==> config.mk <==
export PLATFORM = asap7
export DESIGN_NAME = mem_access_unit
export DESIGN_NICKNAME = d
export VERILOG_FILES = /design/src/rtl/mem_access_unit.sv
export SDC_FILE = /design/constraint.sdc
export NUM_CORES = 1
export LEC_CHECK = 0
export ABC_CLOCK_PERIOD_IN_PS = 372
export BUFFER_PORTS_ARGS = -buffer_cell BUFx2_ASAP7_75t_R
export CORE_AREA = 1.2 1.2 17.8 18
export CORNER = TC
export DETAILED_ROUTE_END_ITERATION = 16
export DIE_AREA = 0 0 19 19.2
export SYNTH_ARGS = -nofsm -noshare
export SYNTH_HDL_FRONTEND = slang
export SYNTH_SLANG_ARGS = --single-unit
==> constraint.sdc <==
# times in ps, capacitances in fF
create_clock -name clk -period 372 [get_ports clk]
set_input_delay 74.4 -clock clk [delete_from_list [all_inputs] [get_ports clk]]
set_output_delay 74.4 -clock clk [all_outputs]
set_load 3 [all_outputs]
==> src/rtl/mem_access_unit.sv <==
// Load/store unit between the execute stage and a word-wide data RAM.
// Sub-word stores use read-modify-write; every response is a single-cycle pulse.
module mem_access_unit #(
    parameter int ADDR_W = 6
) (
    input  logic              clk,
    input  logic              rst_n,
    input  logic              req_valid_i,
    output logic              req_ready_o,
    input  logic              req_we_i,
    input  logic [2:0]        req_funct3_i,
    input  logic [31:0]       req_addr_i,
    input  logic [31:0]       req_wdata_i,
    output logic              resp_valid_o,
    output logic [31:0]       resp_rdata_o,
    output logic              resp_err_o,
    output logic [ADDR_W-1:0] ram_addr_o,
    output logic [31:0]       ram_wdata_o,
    output logic              ram_we_o,
    input  logic [31:0]       ram_rdata_i
);

    typedef enum logic [2:0] {
        IDLE   = 3'd0,
        ACCESS = 3'd1,
        WRITE  = 3'd2,
        RESP   = 3'd3,
        ERR    = 3'd4
    } state_t;

    localparam logic [2:0] F3_B  = 3'b000;
    localparam logic [2:0] F3_H  = 3'b001;
    localparam logic [2:0] F3_W  = 3'b010;
    localparam logic [2:0] F3_BU = 3'b100;
    localparam logic [2:0] F3_HU = 3'b101;

    // Any of: illegal funct3 for the direction, misalignment, or address beyond the RAM.
    function automatic logic req_illegal(input logic we, input logic [2:0] f3,
                                         input logic [31:0] addr);
        logic bad_f3;
        logic misal;
        logic oor;
        case (f3)
            F3_B, F3_H, F3_W: bad_f3 = 1'b0;
            F3_BU, F3_HU:     bad_f3 = we;
            default:          bad_f3 = 1'b1;
        endcase
        case (f3[1:0])
            2'b01:   misal = addr[0];
            2'b10:   misal = |addr[1:0];
            default: misal = 1'b0;
        endcase
        oor = (addr >> ADDR_W) != 32'd0;
        return bad_f3 | misal | oor;
    endfunction

    function automatic logic [31:0] load_extract(input logic [2:0] f3, input logic [1:0] lo,
                                                 input logic [31:0] word);
        logic [7:0]  b;
        logic [15:0] h;
        logic [31:0] r;
        b = word[{lo, 3'b000} +: 8];
        h = lo[1] ? word[31:16] : word[15:0];
        case (f3)
            F3_B:    r = {{24{b[7]}}, b};
            F3_H:    r = {{16{h[15]}}, h};
            F3_W:    r = word;
            F3_BU:   r = {24'd0, b};
            F3_HU:   r = {16'd0, h};
            default: r = 32'd0;
        endcase
        return r;
    endfunction

    function automatic logic [31:0] store_merge(input logic [2:0] f3, input logic [1:0] lo,
                                                input logic [31:0] old_word,
                                                input logic [31:0] wd);
        logic [31:0] m;
        m = old_word;
        case (f3)
            F3_B: m[{lo, 3'b000} +: 8] = wd[7:0];
            F3_H: begin
                if (lo[1]) begin
                    m[31:16] = wd[15:0];
                end else begin
                    m[15:0] = wd[15:0];
                end
            end
            default: m = wd;
        endcase
        return m;
    endfunction

    state_t              state_q, state_d;
    logic                we_q, we_d;
    logic [2:0]          f3_q, f3_d;
    logic [31:0]         addr_q, addr_d;
    logic [31:0]         wdata_q, wdata_d;
    logic                resp_valid_q, resp_valid_d;
    logic [31:0]         resp_rdata_q, resp_rdata_d;
    logic                resp_err_q, resp_err_d;
    logic [ADDR_W-1:0]   ram_addr_q, ram_addr_d;
    logic [31:0]         ram_wdata_q, ram_wdata_d;
    logic                ram_we_q, ram_we_d;

    // Next-state and registered-output computation; all RAM/response outputs are set one edge early.
    always_comb begin
        state_d      = state_q;
        we_d         = we_q;
        f3_d         = f3_q;
        addr_d       = addr_q;
        wdata_d      = wdata_q;
        resp_valid_d = 1'b0;
        resp_rdata_d = resp_rdata_q;
        resp_err_d   = 1'b0;
        ram_addr_d   = ram_addr_q;
        ram_wdata_d  = ram_wdata_q;
        ram_we_d     = 1'b0;
        case (state_q)
            IDLE: begin
                if (req_valid_i) begin
                    we_d    = req_we_i;
                    f3_d    = req_funct3_i;
                    addr_d  = req_addr_i;
                    wdata_d = req_wdata_i;
                    if (req_illegal(req_we_i, req_funct3_i, req_addr_i)) begin
                        state_d      = ERR;
                        resp_valid_d = 1'b1;
                        resp_err_d   = 1'b1;
                        resp_rdata_d = 32'd0;
                    end else begin
                        state_d    = ACCESS;
                        ram_addr_d = req_addr_i[ADDR_W-1:0];
                        if (req_we_i && (req_funct3_i == F3_W)) begin
                            ram_we_d    = 1'b1;
                            ram_wdata_d = req_wdata_i;
                        end else begin
                            ram_we_d = 1'b0;
                        end
                    end
                end else begin
                    state_d = IDLE;
                end
            end
            ACCESS: begin
                if (!we_q) begin
                    resp_rdata_d = load_extract(f3_q, addr_q[1:0], ram_rdata_i);
                    resp_valid_d = 1'b1;
                    state_d      = RESP;
                end else if (f3_q == F3_W) begin
                    resp_rdata_d = 32'd0;
                    resp_valid_d = 1'b1;
                    state_d      = RESP;
                end else begin
                    ram_wdata_d = store_merge(f3_q, addr_q[1:0], ram_rdata_i, wdata_q);
                    ram_we_d    = 1'b1;
                    state_d     = WRITE;
                end
            end
            WRITE: begin
                resp_rdata_d = 32'd0;
                resp_valid_d = 1'b1;
                state_d      = RESP;
            end
            RESP:    state_d = IDLE;
            ERR:     state_d = IDLE;
            default: state_d = IDLE;
        endcase
    end

    // State and output registers.
    always_ff @(posedge clk or negedge rst_n) begin
        if (!rst_n) begin
            state_q      <= IDLE;
            we_q         <= 1'b0;
            f3_q         <= 3'd0;
            addr_q       <= 32'd0;
            wdata_q      <= 32'd0;
            resp_valid_q <= 1'b0;
            resp_rdata_q <= 32'd0;
            resp_err_q   <= 1'b0;
            ram_addr_q   <= '0;
            ram_wdata_q  <= 32'd0;
            ram_we_q     <= 1'b0;
        end else begin
            state_q      <= state_d;
            we_q         <= we_d;
            f3_q         <= f3_d;
            addr_q       <= addr_d;
            wdata_q      <= wdata_d;
            resp_valid_q <= resp_valid_d;
            resp_rdata_q <= resp_rdata_d;
            resp_err_q   <= resp_err_d;
            ram_addr_q   <= ram_addr_d;
            ram_wdata_q  <= ram_wdata_d;
            ram_we_q     <= ram_we_d;
        end
    end

    assign req_ready_o  = (state_q == IDLE);
    assign resp_valid_o = resp_valid_q;
    assign resp_rdata_o = resp_rdata_q;
    assign resp_err_o   = resp_err_q;
    assign ram_addr_o   = ram_addr_q;
    assign ram_wdata_o  = ram_wdata_q;
    assign ram_we_o     = ram_we_q;

endmodule

# Word level (Yosys, flattened, before mapping)
# Cells that the tools add are included.
totals:
  regBits: 114
  wordCells: 91
  latchBits: 0
  ramBits: 0
  out_inout_bits: 74
  n_memories: 0
  mem_bits_ro: 0
  input_bits: 103
op_classes:
  shifts: 3
  mul: 0
  div_mod_pow: 0
  n_addsub: 1
  bitwise_logic: 3
  n_reduce_logical: 14
  n_mux: 40
  order_cmp: 0
  n_eq_ne: 19
op_table:
  columns: ["op", "n"]
  rows:
  - ["two-way mux 32 bit", 9]
  - ["case mux 32 bit (5 select lines)", 1]
  - ["case mux 32 bit (2 select lines)", 2]
  - ["case mux 32 bit (3 select lines)", 1]
  - ["two-way mux 16 bit", 3]
  - ["bitwise mux 32 bit", 1]
  - ["nonzero test 32 bit", 1]
  - ["variable shift 8 x 7 -> 32 bit, first input constant", 1]
  - ["indexed part select 32 x 6 -> 8 bit", 1]
  - ["indexed part select 8 x 7 -> 32 bit", 1]
  - ["two-way mux 1 bit", 16]
  - ["== test 3 bit, second input constant", 4]
  - ["== test 3 x 1 -> 1 bit, second input constant", 3]
  - ["== test 3 x 2 -> 1 bit, second input constant", 3]
  - ["zero test 3 bit", 3]
  - ["case mux 3 bit (3 select lines)", 1]
  - ["!= test 2 bit, second input constant", 4]
  - ["negator 5 -> 7 bit", 1]
  - ["two-way mux 3 bit", 2]
  - ["case mux 1 bit (2 select lines)", 3]
  - ["AND reduction 6 bit", 1]
  - ["!= test 2 x 1 -> 1 bit, second input constant", 2]
  - ["AND reduction 4 bit", 1]
  - ["OR reduction 2 bit", 2]
  - ["12 further kinds", 13]

# Depth between registers and ports, before layout
# Gate-level depths: netlist (run 1).
depth:
  word_depth: 10
  depth_mapped: 8
  depth_no_buf: 5

# Worst setup path before layout (run 1)
# OpenSTA, ideal clock, no wires.
synth_timing:
  path_type: "register to register"
  start: "register resp_err_o (netlist name)"
  end: "register ram_wdata_q[6] (netlist: ram_wdata_o[6])"
  setup_ps: 19.0
  path_stages_with_launch: 7
  arrival_time_ps: 270.8
  period_less_slack_ps: 289.8
  path_buffers: 1
  t_required_ps: 353.0
  slack_ps: 82.2
  path_cell_list: "DFFASRHQNx1 -> AND4x2 -> AND5x2 -> NAND3x1 -> OAI21x1 -> BUFx3 -> AO31x2"
synth_lines:
  columns: ["item", "line", "text"]
  rows:
  - ["to (signal assigned)", "195", "ram_wdata_q <= ram_wdata_d;"]
  - ["to (decl)", "103", "logic [31:0] ram_wdata_q, ram_wdata_d;"]

# Final worst setup path (run 1)
layout_timing:
  start: "register f3_q[1]"
  end: "register ram_wdata_q[14] (netlist: ram_wdata_o[14])"
layout_between:
  elab_chain_cells: 5
  elab_cells_between_ends: 9
  classes_between: "eq/ne (3); mux (4); reduce/logical (2)"
layout_lines:
  columns: ["item", "line", "text"]
  rows:
  - ["from (decl)", "96", "logic [2:0] f3_q, f3_d;"]
  - ["from (signal assigned)", "176", "f3_q <= 3'd0;"]
  - ["from (signal assigned)", "188", "f3_q <= f3_d;"]
  - ["== test 3 x 1 -> 1 bit / zero test 3 bit (equally long branches)", "80", "case (f3)"]
  - ["case mux 32 bit (2 select lines)", "80", null]
  - ["two-way mux 32 bit", "150", "end else if (f3_q == F3_W) begin"]
  - ["two-way mux 32 bit", "146", "if (!we_q) begin"]
  - ["case mux 32 bit (2 select lines)", "119", "case (state_q)"]
# Parallel ways exist; a longest one is shown, timed or not. The select of a mux whose other input is x is not followed.
# A chain may end at the register's enable or synchronous reset.

==> impl_metrics.toml, run 1 <==
[global_route]
grt_usage_pct = 9.502
grt-ovfl-total = 0
grt_pass1_wl_um = 4327
grt_pass1_vias = 7415
grt_max_degree = 71

[worst_setup_path]
crit_end = "ram_wdata_o[14]$_DFFE_PN0P_"
arrival_ps = 407
startpoint = "f3_q[1]$_DFFE_PN0P_"
crit_type = "flip-flop to flip-flop"
worstPathRequired_ps = 435
rr_startpoint = "f3_q[1]$_DFFE_PN0P_"
critPathLaunchType = "flip-flop"
crit_slowest_cell = "DFFASRHQNx1"
critPathMaxFanout = 12
reg2reg_slack_ps = 28
r2r_cells = 6
rr_endpoint = "ram_wdata_o[14]$_DFFE_PN0P_"
cp-end-kind = "flip-flop"
cpPeakStageDelay_ps = 91
crit_chain = "NAND2x1 > BUFx3 > OR4x1 > OAI21x1 > OA22x2 > AO21x1"

[timing]
max-slew-margin-rel_pct = 39.32
setup_viol = 0
hold_slack_ps = 12.83
rsz0062_at_grt = "no"
setup_tns_ps = 0
finalClockSkew_ps = 5.136
hold_violations = 0
fmax_mhz = 2909
tightestPinTransition_ps = 194.2
fin_crit_ps = 343.7
fin_crit_sh_pct = 92.40
maxSlewViolCount = 0

[clocking]
clk_latency_ps = 84
cts_setup_buffers = 0
numCtsBuffers = 17
ctsHoldBuffers = 0
clk_path_buf_depth = 2
clkSlewWorstSetupHoldPaths_ps = 14
cts_tree = "built"
cts-root-buf = "BUFx4"
post_cts_resized = 0
cts.htree.levels = 4
clock_sinks = 113

[pwr]
leakagePower_nw = 88.36
finalPower_mw = 0.9319
p_per_area_nw_per_um2 = 7518
ir_worst_vdd_uv = 2838

[job]
drv_cap = 0

[routing]
wl_per_cell_um = 2.604
wl_m4_um = 380
via_count = 8407
wl_m3_um = 1248
wl_um = 2930
antenna_left = 0
drc = 0
drt_iter0_drc = 301
wirelength_m2_um = 1127
vias_per_cell = 7.473
drtPass1Iterations = 4

[logic_synthesis]
syn_area_um2 = 99.52
yosysWarnings = 1
synth_cell_types = 36
ys_seq_area_share_pct = 43.04
synth_flop_cell = "DFFASRHQNx1"
synthArstFlopShare_pct = 100.0
synth_area_per_cell_um2 = 0.1390
synthCells = 716
ys_ff_latch = 113

[floorplanning]
die_w_um = 19
coreArea_um2 = 272.2
die_h_um = 19.20
rows = 61
top_level_ports = 177
start_util_pct = 36.57
dieArea_um2 = 364.8

[run_status]
status = "finished, final reports clean"

[placed_design]
place_congestion = 0.5727
dp_cells = 1093
io_buffers = 176
dp_hpwl_um = 2169

[finish]
final_util_pct = 45.55
fillers = 1464
drive_above_1_share_pct = 38.78
fin_nets = 1094
area_growth_syn_to_layout_pct = 24.55
stdcell_count = 1125
num_antenna_cells = 0

[worst_hold_path]
hp-class = "input port to flip-flop"
-- per-layer routing --
metal | GRT usage, % | part of all wire, % | vias up
M1 | - | - | 3006
M2 | 23.60 | 38 | 4605
M3 | 15.94 | 43 | 673
M4 | 3.955 | 13 | 121
M5 | 3.902 | 5.9 | 2
M6 | 0 | 0 | 0
M7 | 0 | 0 | -
-- registers in the layout (all words and copies together), names as in the netlist --
signal,flops
ram_we_o,1
resp_rdata_o,32
state_q,2
we_q,1
resp_valid_o,1
wdata_q,32
f3_q,3
resp_err_o,1
ram_wdata_o,32
addr_q,2
ram_addr_o,6
-- synthesized netlist by cell type, types with 9 or more instances --
cell type	instances	area share (%)
INVx1	103	4.5
OR2x2	10	0.88
DFFASRHQNx1	113	43
OR4x1	9	0.92
AND4x1	9	0.92
AO221x1	23	3.4
AND2x2	62	5.4
BUFx2	51	3.7
AO31x2	15	3.5
OA211x2	41	4.8
AO21x1	100	8.8
AO32x1	32	3.8
OA22x2	9	1.3
NOR2x1	29	2.5
OAI21x1	9	1.1
NAND2x1	10	0.88
OR3x1	26	2.3
-- through the flow --
stage	worst slack, ps	instance area (um^2)
2_1_floorplan	82.22	104.4
3_5_place_dp	36.13	118.8
4_1_cts	30.52	123.9
5_1_grt	17.12	124.0
6_report	28.28	124.0
3_3_place_gp	39.62	118.8
-- worst max-delay path, delay by kind of cell (launching register included) --
family	cells	cell delay, ps
compound gates	3	66
flops	1	91
simple gates	2	121
buf+inv	1	41
-- power by group --
group | leakage [nW] | total (mW) | internal (mW) | switching, mW
Clock | 7.25 | 0.412 | 0.254 | 0.158
Sequential | 18.1 | 0.290 | 0.270 | 0.0202
Combinational | 63.1 | 0.230 | 0.106 | 0.124
-- worst min path at each step --
stage | endpoint | cells after the start | slack, ps | start
3_3_place_gp | wdata_q[30]$_DFFE_PN0P_ | 2 | 70 | wdata_q[30]$_DFFE_PN0P_
3_5_place_dp | wdata_q[30]$_DFFE_PN0P_ | 2 | 70 | wdata_q[30]$_DFFE_PN0P_
5_1_grt | wdata_q[19]$_DFFE_PN0P_ | 2 | 9 | req_wdata_i[19]
2_1_floorplan | addr_q[0]$_DFFE_PN0P_ | 0 | 53 | rst_n
6_report | wdata_q[26]$_DFFE_PN0P_ | 2 | 13 | req_wdata_i[26]
4_1_cts | ram_wdata_o[20]$_DFFE_PN0P_ | 2 | 5 | rst_n
-- cell type report --
cell class	instances	area (um^2)	share of cell area (%)
Timing Repair Buffer	200	15.16	12.23
Clock inverter	7	0.5540	0.4470
Clock buffer	24	4.505	3.634
Tie cell	113	4.943	3.987
Sequential cell	113	42.84	34.56
Inverter	106	4.680	3.776
Tap cell	122	3.558	2.870
Multi-Input combinational cell	440	47.72	38.50
-- placed cells by master (no fill, tap or decap), types with 10 or more instances in the layout --
cell	instances
AO32x1	32
NOR2x1	29
AO221x1	23
BUFx10	20
AND2x2	62
BUFx3	20
INVx1	103
TIEHIx1	113
OR3x1	26
OA211x2	41
DFFASRHQNx1	113
BUFx2	178
AO31x2	15
OR2x2	10
AO21x1	100
NAND2x1	10
-- logic make-up (layout without fill, tap and decap cells) --
logic type	after synthesis	after routing	share of synthesized area [%]
compound gates	263	263	31.41
buf+inv	162	337	8.966
flops	113	113	43.04
other cells	1	113	0.04395
simple gates	177	177	16.54
Note: power is estimated with default switching activity, not from simulation.
==> run 2: changes to the inputs <==
Settings changed: BUFFER_PORTS_ARGS -buffer_cell BUFx2_ASAP7_75t_R to -buffer_cell BUFx4_ASAP7_75t_R.
==> impl_metrics.toml, run 2 (synthesis gave the netlist of run 1 again) <==
[clocking]
clk_path_buf_depth = 2
cts_setup_buffers = 0
clk_latency_ps = 84
post_cts_resized = 0
ctsHoldBuffers = 0
clock_sinks = 113
numCtsBuffers = 17
cts_tree = "built"
clkSlewWorstSetupHoldPaths_ps = 15
cts.htree.levels = 4
cts-root-buf = "BUFx4"

[finish]
final_cell_mix = "177 x BUFx4, 113 x DFFASRHQNx1, 113 x TIEHIx1, 103 x INVx1, 100 x AO21x1"
final-seq-area_um2 = 42.84
multi_input_area_um2 = 47.72
fin_nets = 1093
drive_above_1_share_pct = 38.78
stdcell_area_um2 = 129.1
num_antenna_cells = 0
final_util_pct = 47.43
fillers = 1512
final_common_cell = "BUFx4"
area_growth_syn_to_layout_pct = 29.71

[placed_design]
place_congestion = 0.5679
dpl-instance-area_um2 = 124.1
dp_hpwl_um = 2116
io_buffers = 176
dp_slack_ps = 46.03

[timing]
fin_crit_ps = 322.3
setup_viol = 0
hold_violations = 0
finalClockSkew_ps = 5.013
fin_ws_ps = 49.75
tightestPinTransition_ps = 212.9
max-slew-margin-rel_pct = 33.48
rsz0062_at_grt = "no"
fmax_mhz = 3103
setup_tns_ps = 0
fin_crit_sh_pct = 86.63
maxSlewViolCount = 0

[worst_hold_path]
hp-class = "input port to flip-flop"

[routing]
wl_um = 2857
wirelength_m2_um = 1103
drtPass1Iterations = 4
vias_per_cell = 7.440
antenna_left = 0
drc = 0
wl_m3_um = 1241
via_count = 8370
wl_m4_um = 356
drt_iter0_drc = 296
wl_per_cell_um = 2.540

[floorplanning]
dieArea_um2 = 364.8
die_w_um = 19
top_level_ports = 177
rows = 61
coreArea_um2 = 272.2
die_h_um = 19.20
start_util_pct = 36.57

[global_route]
grt_pass1_vias = 7660
grt_max_degree = 114
grt_pass1_wl_um = 4255
grt_usage_pct = 9.362
grt-ovfl-total = 0

[worst_setup_path]
reg2reg_slack_ps = 50
rr_endpoint = "ram_wdata_o[14]$_DFFE_PN0P_"
critPathLaunchType = "flip-flop"
rr_startpoint = "f3_q[1]$_DFFE_PN0P_"
crit_type = "flip-flop to flip-flop"
crit_end = "ram_wdata_o[14]$_DFFE_PN0P_"
startpoint = "f3_q[1]$_DFFE_PN0P_"
worstPathRequired_ps = 436
cp-end-kind = "flip-flop"
arrival_ps = 387
critPathMaxFanout = 10
r2r_cells = 6

[run_status]
status = "finished, final reports clean"

[job]
drv_cap = 0

[pwr]
leakagePower_nw = 99.72
ir_worst_vdd_uv = 4133
p_per_area_nw_per_um2 = 7261
==> run 2: report_power, final <==
| group | leakage [nW] | switching [mW] | internal (mW) |
|---|---|---|---|
| Clock | 7.05 | 0.169 | 0.235 |
| Combinational | 74.6 | 0.126 | 0.120 |
| Sequential | 18.1 | 0.0175 | 0.270 |
| Total | 99.7 | 0.313 | 0.625 |
==> run 2: stage by stage <==
step                cells  hold slack (ps)  total power, mW
finish               1125            17.63           0.9374
floorplan             828            53.24           0.4620
detailed placement   1093            70.13           0.5372
CTS                  1125            16.96           0.9394
global route         1125            13.93           0.9670
global placement     1093            69.45           0.5369
==> run 2: worst max-delay path, stage by stage (launching register included) <==
cell and delay [ps]:
DFFASRHQNx1 89, BUFx6f 35, NAND2x1 28, OR4x1 79
OAI21x1 23, OA22x2 26, AO21x1 19
==> run 2: metal layers <==
metal,part of all wire (%),vias up,global-route usage (%)
M3,43,640,16.54
M5,5.5,2,3.557
M7,0,-,0
M4,12,131,3.870
M2,39,4592,22.52
M1,-,3005,-
M6,0,0,0
==> run 2: layout make-up <==
type                       instances  share of cell area, %
multi-input combinational        440                  36.97
tie                              113                  3.829
tap                              122                  2.756
sequential                       113                  33.18
clock buffer                      21                  3.117
timing repair buffer             199                  15.79
clock inverter                    11                 0.7341
inverter                         106                  3.625
==> run 2: worst min-delay path by stage <==
stage                                        from                       to  slack [ps]  cells past startpoint
after floorplan                             rst_n    addr_q[0]$_DFFE_PN0P_          53                      0
after global placement    wdata_q[30]$_DFFE_PN0P_  wdata_q[30]$_DFFE_PN0P_          69                      2
after global routing              req_wdata_i[27]  wdata_q[27]$_DFFE_PN0P_          14                      2
after CTS                         req_wdata_i[29]  wdata_q[29]$_DFFE_PN0P_          17                      2
final                             req_wdata_i[29]  wdata_q[29]$_DFFE_PN0P_          18                      2
after detailed placement  wdata_q[30]$_DFFE_PN0P_  wdata_q[30]$_DFFE_PN0P_          70                      2
